--- config.mk ---
export PLATFORM = asap7
export DESIGN_NAME = vga_pattern_writer_flat
export DESIGN_NICKNAME = d
export VERILOG_FILES = /design/src/rtl/vga_pattern_writer_if.sv /design/src/rtl/vga_pattern_writer.sv /design/src/flat_wrapper.sv
export SDC_FILE = /design/constraint.sdc
export NUM_CORES = 1
export LEC_CHECK = 0
export ABC_CLOCK_PERIOD_IN_PS = 480
export BUFFER_PORTS_ARGS = -buffer_cell BUFx2_ASAP7_75t_R
export CAP_MARGIN = 0
export CORE_MARGIN = 1.5
export CORE_UTILIZATION = 50
export CORNER = BC
export CTS_BUF_LIST = BUFx8_ASAP7_75t_R
export DETAILED_ROUTE_END_ITERATION = 8
export PLACE_DENSITY = 0.7
export SLEW_MARGIN = 20
export SYNTH_ARGS = -nofsm -noshare
export SYNTH_HDL_FRONTEND = slang
export SYNTH_SLANG_ARGS = --single-unit
--- constraint.sdc ---
# times in ps, capacitances in fF
create_clock -name CLK -period 480 [get_ports CLK]
set_clock_uncertainty 15 [all_clocks]
set_input_delay 24 -clock CLK [delete_from_list [all_inputs] [get_ports CLK]]
set_output_delay 24 -clock CLK [all_outputs]
set_load 3 [all_outputs]
--- src/rtl/vga_pattern_writer_if.sv ---
// rtl/vga_pattern_writer_if.sv - character-write bus between the pattern writer and the vga core
//   write_char        : glyph code
//   write_char_pos    : linear cell address (row*COLS + col)
//   write_char_strobe : one-cycle write qualifier
//   master : pattern writer side, slave : vga core side
interface vga_pattern_writer_if #(
    parameter int CHAR_W = 8,
    parameter int POS_W  = 11
);
    logic [CHAR_W-1:0] write_char;
    logic [POS_W-1:0]  write_char_pos;
    logic              write_char_strobe;

    modport master (
        output write_char,
        output write_char_pos,
        output write_char_strobe
    );

    modport slave (
        input write_char,
        input write_char_pos,
        input write_char_strobe
    );
endinterface

--- src/rtl/vga_pattern_writer.sv ---
// rtl/vga_pattern_writer.sv - test-pattern generator for the vga character-write port
//   CLK, reset : clock, synchronous active-high reset
//   enable     : run request, low forces IDLE
//   mode       : 0 SWEEP, 1 BURST, 2 CHECKER, 3 HOLD
//   wr         : character-write bus (master)
//   frame_done : one-cycle pulse with the strobe of the last cell
//   busy       : high in RUN or WAIT
//   VGA_PATTERN_CHECKER_EN : builds CHECKER mode; otherwise mode 2 acts as HOLD
module vga_pattern_writer #(
    parameter int COLS       = 80,
    parameter int ROWS       = 24,
    parameter int TICK_DIV   = 40000000,
    parameter int GLYPHS     = 5,
    parameter int GLYPH_BASE = 0,
    parameter int CHAR_W     = 8,
    parameter int POS_W      = 11
) (
    input  logic                 CLK,
    input  logic                 reset,
    input  logic                 enable,
    input  logic [1:0]           mode,
    vga_pattern_writer_if.master wr,
    output logic                 frame_done,
    output logic                 busy
);
    localparam int GW = (GLYPHS > 1) ? $clog2(GLYPHS) : 1;
    localparam int CW = (COLS > 1) ? $clog2(COLS) : 1;
    localparam int RW = (ROWS > 1) ? $clog2(ROWS) : 1;
    localparam int TW = $clog2(TICK_DIV);

    localparam logic [GW-1:0]     G_LAST = GW'(GLYPHS - 1);
    localparam logic [CW-1:0]     C_LAST = CW'(COLS - 1);
    localparam logic [RW-1:0]     R_LAST = RW'(ROWS - 1);
    localparam logic [TW-1:0]     T_LAST = TW'(TICK_DIV - 1);
    localparam logic [CHAR_W-1:0] BASE   = CHAR_W'(GLYPH_BASE);

    localparam logic [1:0] M_SWEEP = 2'd0;
    localparam logic [1:0] M_BURST = 2'd1;
`ifdef VGA_PATTERN_CHECKER_EN
    localparam logic [1:0] M_CHECKER = 2'd2;
`endif

    typedef enum logic [1:0] {S_IDLE, S_RUN, S_WAIT} state_t;

    state_t            state_q, state_d;
    logic [1:0]        cur_mode_q, cur_mode_d;
    logic [GW-1:0]     glyph_q, glyph_d;
    logic [POS_W-1:0]  pos_q, pos_d;
    logic [CW-1:0]     col_q, col_d;
    logic [RW-1:0]     row_q, row_d;
    logic [TW-1:0]     tick_q, tick_d;
    logic [CHAR_W-1:0] char_q, char_d;
    logic [POS_W-1:0]  wpos_q, wpos_d;
    logic              strobe_q, strobe_d;
    logic              frame_done_q, frame_done_d;
    logic              busy_q, busy_d;
`ifdef VGA_PATTERN_CHECKER_EN
    // rbase = (row + glyph) mod GLYPHS, chk = (col + row + glyph) mod GLYPHS,
    // both stepped incrementally so no divider is needed.
    logic [GW-1:0]     rbase_q, rbase_d;
    logic [GW-1:0]     chk_q, chk_d;
`endif

    logic              tick;
    logic              last_cell;
    logic              mode_ok;
    logic [CHAR_W-1:0] cell_char;

    function automatic logic [GW-1:0] glyph_inc(input logic [GW-1:0] g);
        return (g == G_LAST) ? '0 : g + 1'b1;
    endfunction

    assign tick      = (tick_q == T_LAST);
    assign last_cell = (col_q == C_LAST) && (row_q == R_LAST);

`ifdef VGA_PATTERN_CHECKER_EN
    assign mode_ok   = (mode != 2'd3);
    assign cell_char = (cur_mode_q == M_CHECKER) ? BASE + CHAR_W'(chk_q)
                                                 : BASE + CHAR_W'(glyph_q);
`else
    assign mode_ok   = (mode == M_SWEEP) || (mode == M_BURST);
    assign cell_char = BASE + CHAR_W'(glyph_q);
`endif

    always_ff @(posedge CLK) begin
        if (reset) begin
            state_q      <= S_IDLE;
            cur_mode_q   <= M_SWEEP;
            glyph_q      <= '0;
            pos_q        <= '0;
            col_q        <= '0;
            row_q        <= '0;
            tick_q       <= '0;
            char_q       <= '0;
            wpos_q       <= '0;
            strobe_q     <= 1'b0;
            frame_done_q <= 1'b0;
            busy_q       <= 1'b0;
`ifdef VGA_PATTERN_CHECKER_EN
            rbase_q      <= '0;
            chk_q        <= '0;
`endif
        end else begin
            state_q      <= state_d;
            cur_mode_q   <= cur_mode_d;
            glyph_q      <= glyph_d;
            pos_q        <= pos_d;
            col_q        <= col_d;
            row_q        <= row_d;
            tick_q       <= tick_d;
            char_q       <= char_d;
            wpos_q       <= wpos_d;
            strobe_q     <= strobe_d;
            frame_done_q <= frame_done_d;
            busy_q       <= busy_d;
`ifdef VGA_PATTERN_CHECKER_EN
            rbase_q      <= rbase_d;
            chk_q        <= chk_d;
`endif
        end
    end

    always_comb begin
        state_d      = state_q;
        cur_mode_d   = cur_mode_q;
        glyph_d      = glyph_q;
        pos_d        = pos_q;
        col_d        = col_q;
        row_d        = row_q;
        tick_d       = tick_q;
        char_d       = char_q;
        wpos_d       = wpos_q;
        strobe_d     = 1'b0;
        frame_done_d = 1'b0;
`ifdef VGA_PATTERN_CHECKER_EN
        rbase_d      = rbase_q;
        chk_d        = chk_q;
`endif

        case (state_q)
            S_IDLE: begin
                pos_d  = '0;
                col_d  = '0;
                row_d  = '0;
                tick_d = '0;
                if (enable && mode_ok) begin
                    state_d    = S_RUN;
                    cur_mode_d = mode;
`ifdef VGA_PATTERN_CHECKER_EN
                    rbase_d    = glyph_q;
                    chk_d      = glyph_q;
`endif
                end
            end

            S_RUN: begin
                if (!enable) begin
                    // Abandon the partial frame: no write, glyph kept.
                    state_d = S_IDLE;
                    pos_d   = '0;
                    col_d   = '0;
                    row_d   = '0;
                    tick_d  = '0;
                end else begin
                    tick_d = tick ? '0 : tick_q + 1'b1;
                    if (cur_mode_q != M_SWEEP || tick) begin
                        strobe_d = 1'b1;
                        char_d   = cell_char;
                        wpos_d   = pos_q;
                        if (last_cell) begin
                            frame_done_d = 1'b1;
                            glyph_d      = glyph_inc(glyph_q);
                            pos_d        = '0;
                            col_d        = '0;
                            row_d        = '0;
`ifdef VGA_PATTERN_CHECKER_EN
                            rbase_d      = glyph_inc(glyph_q);
                            chk_d        = glyph_inc(glyph_q);
`endif
                            if (cur_mode_q != M_SWEEP) begin
                                tick_d  = '0;
                                state_d = S_WAIT;
                            end
                        end else begin
                            pos_d = pos_q + 1'b1;
                            if (col_q == C_LAST) begin
                                col_d   = '0;
                                row_d   = row_q + 1'b1;
`ifdef VGA_PATTERN_CHECKER_EN
                                rbase_d = glyph_inc(rbase_q);
                                chk_d   = glyph_inc(rbase_q);
`endif
                            end else begin
                                col_d   = col_q + 1'b1;
`ifdef VGA_PATTERN_CHECKER_EN
                                chk_d   = glyph_inc(chk_q);
`endif
                            end
                        end
                    end
                end
            end

            S_WAIT: begin
                if (!enable || tick) begin
                    state_d = S_IDLE;
                    tick_d  = '0;
                end else begin
                    tick_d = tick_q + 1'b1;
                end
            end

            default: state_d = S_IDLE;
        endcase

        busy_d = (state_d != S_IDLE);
    end

    assign wr.write_char        = char_q;
    assign wr.write_char_pos    = wpos_q;
    assign wr.write_char_strobe = strobe_q;
    assign frame_done           = frame_done_q;
    assign busy                 = busy_q;
endmodule

--- src/flat_wrapper.sv ---
// flat-port wrapper written by rule: the top's interface ports become plain ports
module vga_pattern_writer_flat 
#(
    parameter int COLS       = 80,
    parameter int ROWS       = 24,
    parameter int TICK_DIV   = 40000000,
    parameter int GLYPHS     = 5,
    parameter int GLYPH_BASE = 0,
    parameter int CHAR_W     = 8,
    parameter int POS_W      = 11
)
  (CLK, reset, enable, mode, frame_done, busy, wr_write_char, wr_write_char_pos, wr_write_char_strobe);
  vga_pattern_writer_if #(.CHAR_W(CHAR_W), .POS_W(POS_W)) wr_i ();
  input  logic CLK;
  input  logic reset;
  input  logic enable;
  input  logic [1:0] mode;
  output logic frame_done;
  output logic busy;
  output wire logic [$bits(wr_i.write_char)-1:0] wr_write_char;
  output wire logic [$bits(wr_i.write_char_pos)-1:0] wr_write_char_pos;
  output wire logic [$bits(wr_i.write_char_strobe)-1:0] wr_write_char_strobe;
  assign wr_write_char = wr_i.write_char;
  assign wr_write_char_pos = wr_i.write_char_pos;
  assign wr_write_char_strobe = wr_i.write_char_strobe;
  vga_pattern_writer #(.COLS(COLS), .ROWS(ROWS), .TICK_DIV(TICK_DIV), .GLYPHS(GLYPHS), .GLYPH_BASE(GLYPH_BASE), .CHAR_W(CHAR_W), .POS_W(POS_W)) u_core (.CLK(CLK), .reset(reset), .enable(enable), .mode(mode), .wr(wr_i), .frame_done(frame_done), .busy(busy));
endmodule
==> out/summary.txt, run 1 <==
outcome = complete, no violations
CP Launch Type = flop
Clk network pwr share = 43.5%
DR pass1 iterations = 4
maximum vdd ir drop = 2.99 mV
maximum clock frequency = 3150 MHz
clock buffer depth = 2
hpwl dp = 554 µm
Initial Utilization = 51.8%
Worst EP arrival = 335 ps
Worst-Skew Late Latency = 42 ps
crit end category = flop
top_reg_cell synth = DFFHQNx1
Final TNS setup = 0 ps
synthesized area = 50.3 µm²
Num Clock Sinks = 73
FILL cells = 490
TritonCTS buffer count = 9
WHS = 0.893 ps
period utilization = 66.1%
Chip Width = 13.0 µm
Final min period = 317 ps
yosys warns = 1
Net Switching = 0.111 mW
Routed wire per std cell = 1.67 µm
Leak = 35.5 nW
min-delay worst type = in2reg
Rel. slew slack = 50.7%
final wirelength = 783 µm
DRT iter0 DRCs = 100
Die ar. = 170 µm²
Antenna Nets Post-Route = 0
pin count of the biggest net entering global routing = 33
#FFs+latches synth = 73
ys async rst share = 0%
overall routing resource usage = 5.86%
vias per cell = 6.74
combinational share of power = 4.2%
num rows = 36
Final Setup Violations = 0
Cells after Synth = 374
GP Congestion = 0.529
total core area = 97.1 µm²
Compound-Gate Fraction of Synth Area = 16.0%
count leader, synth = DFFHQNx1
Final Hold Viols = 0
share of total power in sequential cells = 52.3%
number of remaining DRC errors = 0
Overflow after GRT = 0
Mean Syn Cell Area = 0.135 µm²
layout cell share with drive strength beyond 1 = 35.5%
top cell type's share of synthesized area = 42.3%
critical path class = reg2reg
Max-Cap Viols = 0
cell taking the most area after synthesis = DFFHQNx1
synth top area cells = DFFHQNx1 (42%), OA211x2 (5.8%), NAND2x1 (5.6%), OR3x1 (5.0%), XOR2x2 (4.8%)
vias in the first global route = 2978
RSZ-0062 raised after global routing = false
via count = 3162
I/O pin cnt = 27
# Post-CTS Setup Buffers = 0
slew of the pin with the lowest slew margin = 158 ps
PwrDens = 8090 nW/µm²
xor/xnor share of the synthesized area = 5.73%
nets = 397
Worst-path clk slew = 14 ps
distinct cell type count after synthesis = 34
switch share = 25.0%
n_diodes = 0
Post-synth top cells = DFFHQNx1 (73), INVx1 (32), NAND2x1 (32), OR3x1 (29), OA211x2 (25)
Area Growth Syn to Fin = 9.12%
I/O Buffers = 21
Die Y-Extent = 13.0 µm
Worst EP required = 498 ps
CTS tree = done
Final Max Tran Viols = 0
first-pass GRT wire length = 1.32 mm
Internal = 0.333 mW
largest family of logic cells by synthesized area = simple AND/OR/NAND/NOR gates
# H-tree levels = 3
CTS root buffer = BUFx8
area share of fa/ha/maj cells after synthesis = 0%
post-synthesis sequential area ratio = 42.3%
CP Max Fanout = 29
Simple-Gate Fraction of Synth Area = 29.5%
[routing by layer]
metal  vias up  wire, µm  GRT usage [%]
M1        1325         -              -
M2        1707       334           13.3
M3         113       390           11.8
M4          17        44           1.87
M5           0        13           1.54
M6           0         0              0
M7           -         0              0
[worst paths after layout]
kind / depth (start not counted) / start / end / slack (ps)
worst min register to register: 2 / u_core.cur_mode_q[1]$_SDFFE_PP0P_ / u_core.cur_mode_q[1]$_SDFFE_PP0P_ / 27
worst max-delay path: 6 / u_core.tick_q[5]$_SDFFE_PP0P_ / u_core.glyph_q[0]$_SDFFE_PP0P_ / 163
worst max register to register: 6 / u_core.tick_q[5]$_SDFFE_PP0P_ / u_core.glyph_q[0]$_SDFFE_PP0P_ / 163
worst min-delay path: 4 / reset / u_core.cur_mode_q[1]$_SDFFE_PP0P_ / 0.9
[critical path: stages, from the launching register on]
cell and delay, ps:
DFFHQNx1 45, OR4x1 33, OR5x2 42, OA31x2 38, NOR2x1 79, AND4x1 34
OA21x2 16
[cells by family (layout without fill, tap and decap cells)]
family / Yosys count / in the layout
AOI/OAI and AO/OA: 70 / 70
buffers and inverters: 53 / 72
and+or+nand+nor: 159 / 159
other: 1 / 5
DFF: 73 / 73
xor gates and xnor gates: 18 / 18
[cell usage in the layout (no fill, tap or decap), drive strengths merged]
master / count
AND5: 1
NOR2: 7
AND3: 25
XNOR2: 3
CKINVDC: 1
INV: 38
OR2: 12
OAI21: 18
DFFHQN: 73
BUF: 33
NAND2: 32
OR5: 10
AND2: 23
OA211: 25
AND4: 2
OR3: 35
AOI21: 6
TIELO: 5
XOR2: 15
AO33: 2
OA21: 6
NOR3: 1
OR4: 11
OA31: 2
AO21: 11
[flip-flops by register name (all words and copies together) (netlist names), 2 cells and up]
name	count
u_core.col_q	7
u_core.cur_mode_q	2
u_core.glyph_q	3
u_core.pos_q	11
u_core.row_q	5
u_core.state_q	2
u_core.tick_q	26
u_core.wr.write_char	3
u_core.wr.write_char_pos	11
[what timing repair did]
action | in CTS | in global routing
resized for setup | 0 | 0
hold buffers | 3 | 0
endpoints found under the hold margin | 4 | 0
[stage by stage]
step,power [mW],instance area (µm²),instances,worst slack [ps],utilization (%)
2_1_floorplan,0.258,50.5,378,227,-
3_3_place_gp,0.258,52.3,450,164,53.8
3_5_place_dp,0.258,52.3,450,160,53.8
4_1_cts,0.447,54.9,469,164,56.6
5_1_grt,0.455,54.9,469,154,56.6
6_report,0.445,54.9,469,163,56.6
[cell type report]
cell class | instances | area, µm² | area share [%]
Multi-Input combinational cell | 247 | 25.7 | 46.9
Timing Repair Buffer | 24 | 1.75 | 3.18
Clock inverter | 7 | 0.860 | 1.57
Inverter | 32 | 1.40 | 2.55
Tie cell | 5 | 0.219 | 0.398
Sequential cell | 73 | 21.3 | 38.7
Clock buffer | 9 | 1.57 | 2.87
Tap cell | 72 | 2.10 | 3.82
[power groups by stage]
stage               Clock (mW)  Sequential (mW)  Combinational (mW)
floorplan                    0            0.240              0.0176
global placement             0            0.240              0.0180
detailed placement           0            0.240              0.0181
CTS                      0.195            0.233              0.0187
global route             0.202            0.233              0.0197
finish                   0.193            0.233              0.0186
Note: power is estimated with default switching activity, not from simulation.
==> run 2, diff against run 1 <==
--- a/config.mk
+++ b/config.mk
@@ -5,7 +5,7 @@
 export SDC_FILE = /design/constraint.sdc
 export NUM_CORES = 1
 export LEC_CHECK = 0
-export ABC_CLOCK_PERIOD_IN_PS = 480
+export ABC_CLOCK_PERIOD_IN_PS = 320
 export BUFFER_PORTS_ARGS = -buffer_cell BUFx2_ASAP7_75t_R
 export CAP_MARGIN = 0
 export CORE_MARGIN = 1.5
==> constraint.sdc (replaced) <==
# times in ps, capacitances in fF
create_clock -name CLK -period 320 [get_ports CLK]
set_clock_uncertainty 15 [all_clocks]
set_input_delay 16 -clock CLK [delete_from_list [all_inputs] [get_ports CLK]]
set_output_delay 16 -clock CLK [all_outputs]
set_load 3 [all_outputs]
==> run 2 against run 1 <==
Highest routed layer unchanged. Via count is 0.79% higher. First-iteration DRC count is 18% lower. Non-clock buffer count is 10 higher. Design area is 1.1% higher. Hold slack better by 1.6 ps. Largest power group unchanged. Sequential power is 50% higher. Global-route usage is 0.088 points higher. Routed wire length is 0.51% lower. Clock power is 44% higher.
==> out/summary.txt, run 2 (same netlist as run 1, synthesis figures left out) <==
maximum clock frequency = 3690 MHz
CP Max Fanout = 9
Max-Cap Viols = 0
min-delay worst type = in2reg
TritonCTS buffer count = 9
leading cell types in the layout, fill and taps excluded = DFFHQNx1 (73), INVx1 (33), NAND2x1 (32)
Clk network pwr share = 42.3%
num rows = 36
Die ar. = 170 µm²
layout cell share with drive strength beyond 1 = 36.9%
Net Switching = 0.149 mW
first-pass GRT wire length = 1.34 mm
Worst EP required = 337 ps
CTS root buffer = BUFx8
Worst EP arrival = 289 ps
Final Max Tran Viols = 0
Slowest-stage cell, CP = DFFHQNx1
overall routing resource usage = 5.95%
# Post-CTS Setup Buffers = 0
I/O pin cnt = 27
Initial Utilization = 51.8%
maximum vdd ir drop = 4.55 mV
Top Family by Delay on Critical Path = compound AO/OA/AOI/OAI gates
DR pass1 iterations = 3
Largest register FFs = 26
commonest non-fill, non-tap cell in the layout = DFFHQNx1
Routed wire per std cell = 1.63 µm
vias per cell = 6.65
Final TNS setup = 0 ps
outcome = complete, no violations
Resize count post-CTS = 0
Area Growth Syn to Fin = 10.4%
hold_buf cts = 5
nets = 407
# H-tree levels = 3
hpwl dp = 571 µm
pre-CTS WS = 47.4 ps
Final min period = 271 ps
share of total power in sequential cells = 53.1%
DRT iter0 DRCs = 82
clock buffer depth = 2
crit end category = flop
Worst-path clk slew = 12 ps
Reg with most FFs = u_core.tick_q
GP Congestion = 0.510
Chip Width = 13.0 µm
via count = 3187
switch share = 22.7%
RSZ-0062 raised after global routing = false
combinational share of power = 4.6%
Worst-Skew Late Latency = 41 ps
period utilization = 84.8%
Antenna Nets Post-Route = 0
Final Hold Viols = 0
I/O Buffers = 21
Overflow after GRT = 0
Final Setup Violations = 0
number of remaining DRC errors = 0
Setup WS post-layout = 48.7 ps
Buf/Inv on CP = 1
Num Clock Sinks = 73
CP Launch Type = flop
Leak = 36.4 nW
Largest stage delay, worst path = 44 ps
critical path class = reg2reg
Die Y-Extent = 13.0 µm
pin count of the biggest net entering global routing = 30
PwrDens = 11800 nW/µm²
CTS tree = done
Rel. slew slack = 79.3%
slew of the pin with the lowest slew margin = 66.3 ps
CP cell instances = OR4x1 -> OR5x2 -> OA31x2 -> AO21x1 -> BUFx3 -> OAI21x1 -> OA211x2
Internal = 0.509 mW
total core area = 97.1 µm²
final wirelength = 779 µm
vias in the first global route = 3039
n_diodes = 0
[run 2: cell count changes in the layout (fill, tap and decap cells not counted)]
cell,previous run,this run
BUFx2,24,26
BUFx3,0,7
BUFx6f,0,1
BUFx8,9,10
CKINVDCx5p33,1,0
INVx1,32,33
INVx2,0,1
INVx4,0,1
INVx5,2,0
INVx6,1,0
[run 2: worst paths after layout]
path / start / slack [ps] / cells after the start / to
worst min-delay path: reset / 2 / 4 / u_core.col_q[5]$_SDFFE_PP0P_
worst min register to register: u_core.pos_q[10]$_SDFFE_PP0P_ / 28 / 1 / u_core.pos_q[10]$_SDFFE_PP0P_
worst max-delay path: u_core.tick_q[5]$_SDFFE_PP0P_ / 49 / 7 / u_core.pos_q[3]$_SDFFE_PP0P_
worst max register to register: u_core.tick_q[5]$_SDFFE_PP0P_ / 49 / 7 / u_core.pos_q[3]$_SDFFE_PP0P_
[run 2: per-stage QoR]
stage	util, %	hold WS (ps)	instances	cell area [µm²]	power [mW]
6_report	57.2	2.48	479	55.6	0.658
3_3_place_gp	54.6	16.4	458	53.0	0.389
2_1_floorplan	-	-4.27	378	50.5	0.387
5_1_grt	57.2	3.47	479	55.6	0.673
4_1_cts	57.2	2.67	479	55.6	0.661
3_5_place_dp	54.6	16.5	458	53.0	0.389
[run 2: final cells by class]
cell class	instances	area (µm²)
clock buffers	10	1.75
multi-input cells	247	25.7
well taps	72	2.10
inverters	32	1.40
repair buffers	34	2.65
flip-flops and latches	73	21.3
clock inverters	6	0.408
tie cells	5	0.219
fillers	514	41.5
[run 2: power groups by stage]
stage	clock, mW	combinational, mW	sequential (mW)
after floorplan	0	0.0263	0.360
after global placement	0	0.0287	0.360
after detailed placement	0	0.0289	0.360
after CTS	0.281	0.0302	0.350
after global routing	0.292	0.0317	0.349
final	0.278	0.0300	0.350
[run 2: metal layers]
metal,track usage (%),wire (µm)
M7,0,0
M6,0,0
M5,1.68,18
M4,2.13,55
M3,12.2,385
M2,13.0,321
[run 2: worst register-to-register path, delay by kind of cell (launching register included)]
kind / cells / stage delay, ps
buf+inv: 1 / 30
compound gates: 4 / 97
simple gates: 2 / 76
flops: 1 / 44
==> run 3, diff against run 2 <==
--- a/config.mk
+++ b/config.mk
@@ -5,7 +5,7 @@
 export SDC_FILE = /design/constraint.sdc
 export NUM_CORES = 1
 export LEC_CHECK = 0
-export ABC_CLOCK_PERIOD_IN_PS = 320
+export ABC_CLOCK_PERIOD_IN_PS = 270
 export BUFFER_PORTS_ARGS = -buffer_cell BUFx2_ASAP7_75t_R
 export CAP_MARGIN = 0
 export CORE_MARGIN = 1.5
==> constraint.sdc (replaced) <==
# times in ps, capacitances in fF
create_clock -name CLK -period 270 [get_ports CLK]
set_clock_uncertainty 15 [all_clocks]
set_input_delay 13.5 -clock CLK [delete_from_list [all_inputs] [get_ports CLK]]
set_output_delay 13.5 -clock CLK [all_outputs]
set_load 3 [all_outputs]
==> run 3 against run 2 <==
Cell count rose by 3.1%. Largest power group unchanged. Via count rose by 3.1%. Global-route usage rose by 0.22 points. Sequential power rose by 18%. Worst setup slack got worse by 36 ps. Utilization rose by 1.4 points. Critical path depth fell by 1. Critical path type unchanged. Clock power rose by 14%. Maximum frequency rose by 5.3%. Flip-flop and latch count did not move.
==> out/summary.txt, run 3 (same netlist as run 1, synthesis figures left out) <==
TritonCTS buffer count = 9
num rows = 36
n_diodes = 0
CP Max Fanout = 10
hpwl dp = 603 µm
overall routing resource usage = 6.17%
min-delay worst type = in2reg
Die ar. = 170 µm²
outcome = complete, no violations
critical path class = reg2reg
Num Clock Sinks = 73
CTS tree = done
# Post-CTS Setup Buffers = 0
maximum vdd ir drop = 4.95 mV
period utilization = 95.4%
Worst-Skew Late Latency = 41 ps
Final TNS setup = 0 ps
maximum clock frequency = 3880 MHz
Worst EP required = 293 ps
commonest non-fill, non-tap cell in the layout = DFFHQNx1
Initial Utilization = 51.8%
final wirelength = 807 µm
crit end category = flop
Worst-path clk slew = 12 ps
vias in the first global route = 3157
Die Y-Extent = 13.0 µm
PwrDens = 13500 nW/µm²
Routed wire per std cell = 1.63 µm
Largest register FFs = 26
WHS = 3.34 ps
vias per cell = 6.65
Leak = 38.7 nW
Chip Width = 13.0 µm
Register-to-Register Path Depth = 6
Final Max Tran Viols = 0
leading cell types in the layout, fill and taps excluded = DFFHQNx1 (73), INVx1 (34), NAND2x1 (32)
Worst EP arrival = 280 ps
fin cells = 494
Rel. slew slack = 80.3%
Final Setup Violations = 0
CP Launch Type = flop
hold path depth = 4
nets = 423
DRT iter0 DRCs = 87
CTS root buffer = BUFx8
Overflow after GRT = 0
I/O Buffers = 21
GP Congestion = 0.545
clock buffer depth = 2
Antenna Nets Post-Route = 0
Post-Place Cells = 473
total core area = 97.1 µm²
Area Growth Syn to Fin = 13.1%
slew of the pin with the lowest slew margin = 63.0 ps
first-pass GRT wire length = 1.39 mm
Final min period = 258 ps
RSZ-0062 raised after global routing = false
Final Hold Viols = 0
number of remaining DRC errors = 0
# H-tree levels = 3
layout cell share with drive strength beyond 1 = 38.9%
via count = 3285
pin count of the biggest net entering global routing = 29
Reg with most FFs = u_core.tick_q
I/O pin cnt = 27
Max-Cap Viols = 0
DR pass1 iterations = 3
run 3: cell types whose count changed in the layout (fill, tap and decap cells not counted):
cell and change:
INVx2 +1, BUFx2 +1, BUFx6f +2, INVx3 -3
BUFx3 +13, INVx1 +1
run 3: metal layers:
layer / track usage (%) / part of all wire [%] / routed length, µm
M3: 12.6 / 50 / 405
M7: 0 / 0 / 0
M2: 13.7 / 41 / 332
M4: 1.92 / 6.4 / 52
M5: 1.73 / 2.2 / 18
M6: 0 / 0 / 0
run 3: layout make-up:
cell class	count	area, µm²
Clock inverter	5	0.292
Tie cell	5	0.219
Sequential cell	73	21.3
Clock buffer	10	1.75
Fill cell	497	40.2
Timing Repair Buffer	50	4.16
Multi-Input combinational cell	247	25.7
Tap cell	72	2.10
Inverter	32	1.40
run 3: final timing paths:
path	start	endpoint	slack, ps
setup / recovery	u_core.tick_q[7]$_SDFFE_PP0P_	u_core.pos_q[9]$_SDFFE_PP0P_	12
hold / removal	mode[1]	u_core.cur_mode_q[0]$_SDFFE_PP0P_	3
setup reg to reg	u_core.tick_q[7]$_SDFFE_PP0P_	u_core.pos_q[9]$_SDFFE_PP0P_	12
hold reg to reg	u_core.cur_mode_q[1]$_SDFFE_PP0P_	u_core.cur_mode_q[1]$_SDFFE_PP0P_	28
run 3: report_power, final:
part,internal [mW],total [mW],switching [mW],leakage (nW)
registers,0.412,0.414,0.00193,12.0
clock network,0.173,0.318,0.145,1.69
logic,0.0148,0.0370,0.0221,25.0
run 3: timing repair:
item,4_1_cts,5_1_grt
hold buffers,6,0
gates resized for setup,0,0
endpoints found under the hold margin,9,0
run 3: critical path: stages (launching register included):
cell and delay, ps:
DFFHQNx1 39, OR4x1 32, OR5x2 42, OA31x2 28, BUFx3 26, OA211x2 35
OA211x2 34
run 3: metrics by stage:
| stage | util [%] | setup WS [ps] | power [mW] | instance area [µm²] |
|---|---|---|---|---|
| 3_5_place_dp | 56.1 | 8.71 | 0.462 | 54.5 |
| 2_1_floorplan | - | 16.6 | 0.458 | 50.5 |
| 5_1_grt | 58.6 | 6.79 | 0.787 | 56.9 |
| 3_3_place_gp | 56.1 | 12.3 | 0.462 | 54.5 |
| 4_1_cts | 58.6 | 14.1 | 0.773 | 56.9 |
| 6_report | 58.6 | 12.4 | 0.769 | 56.9 |
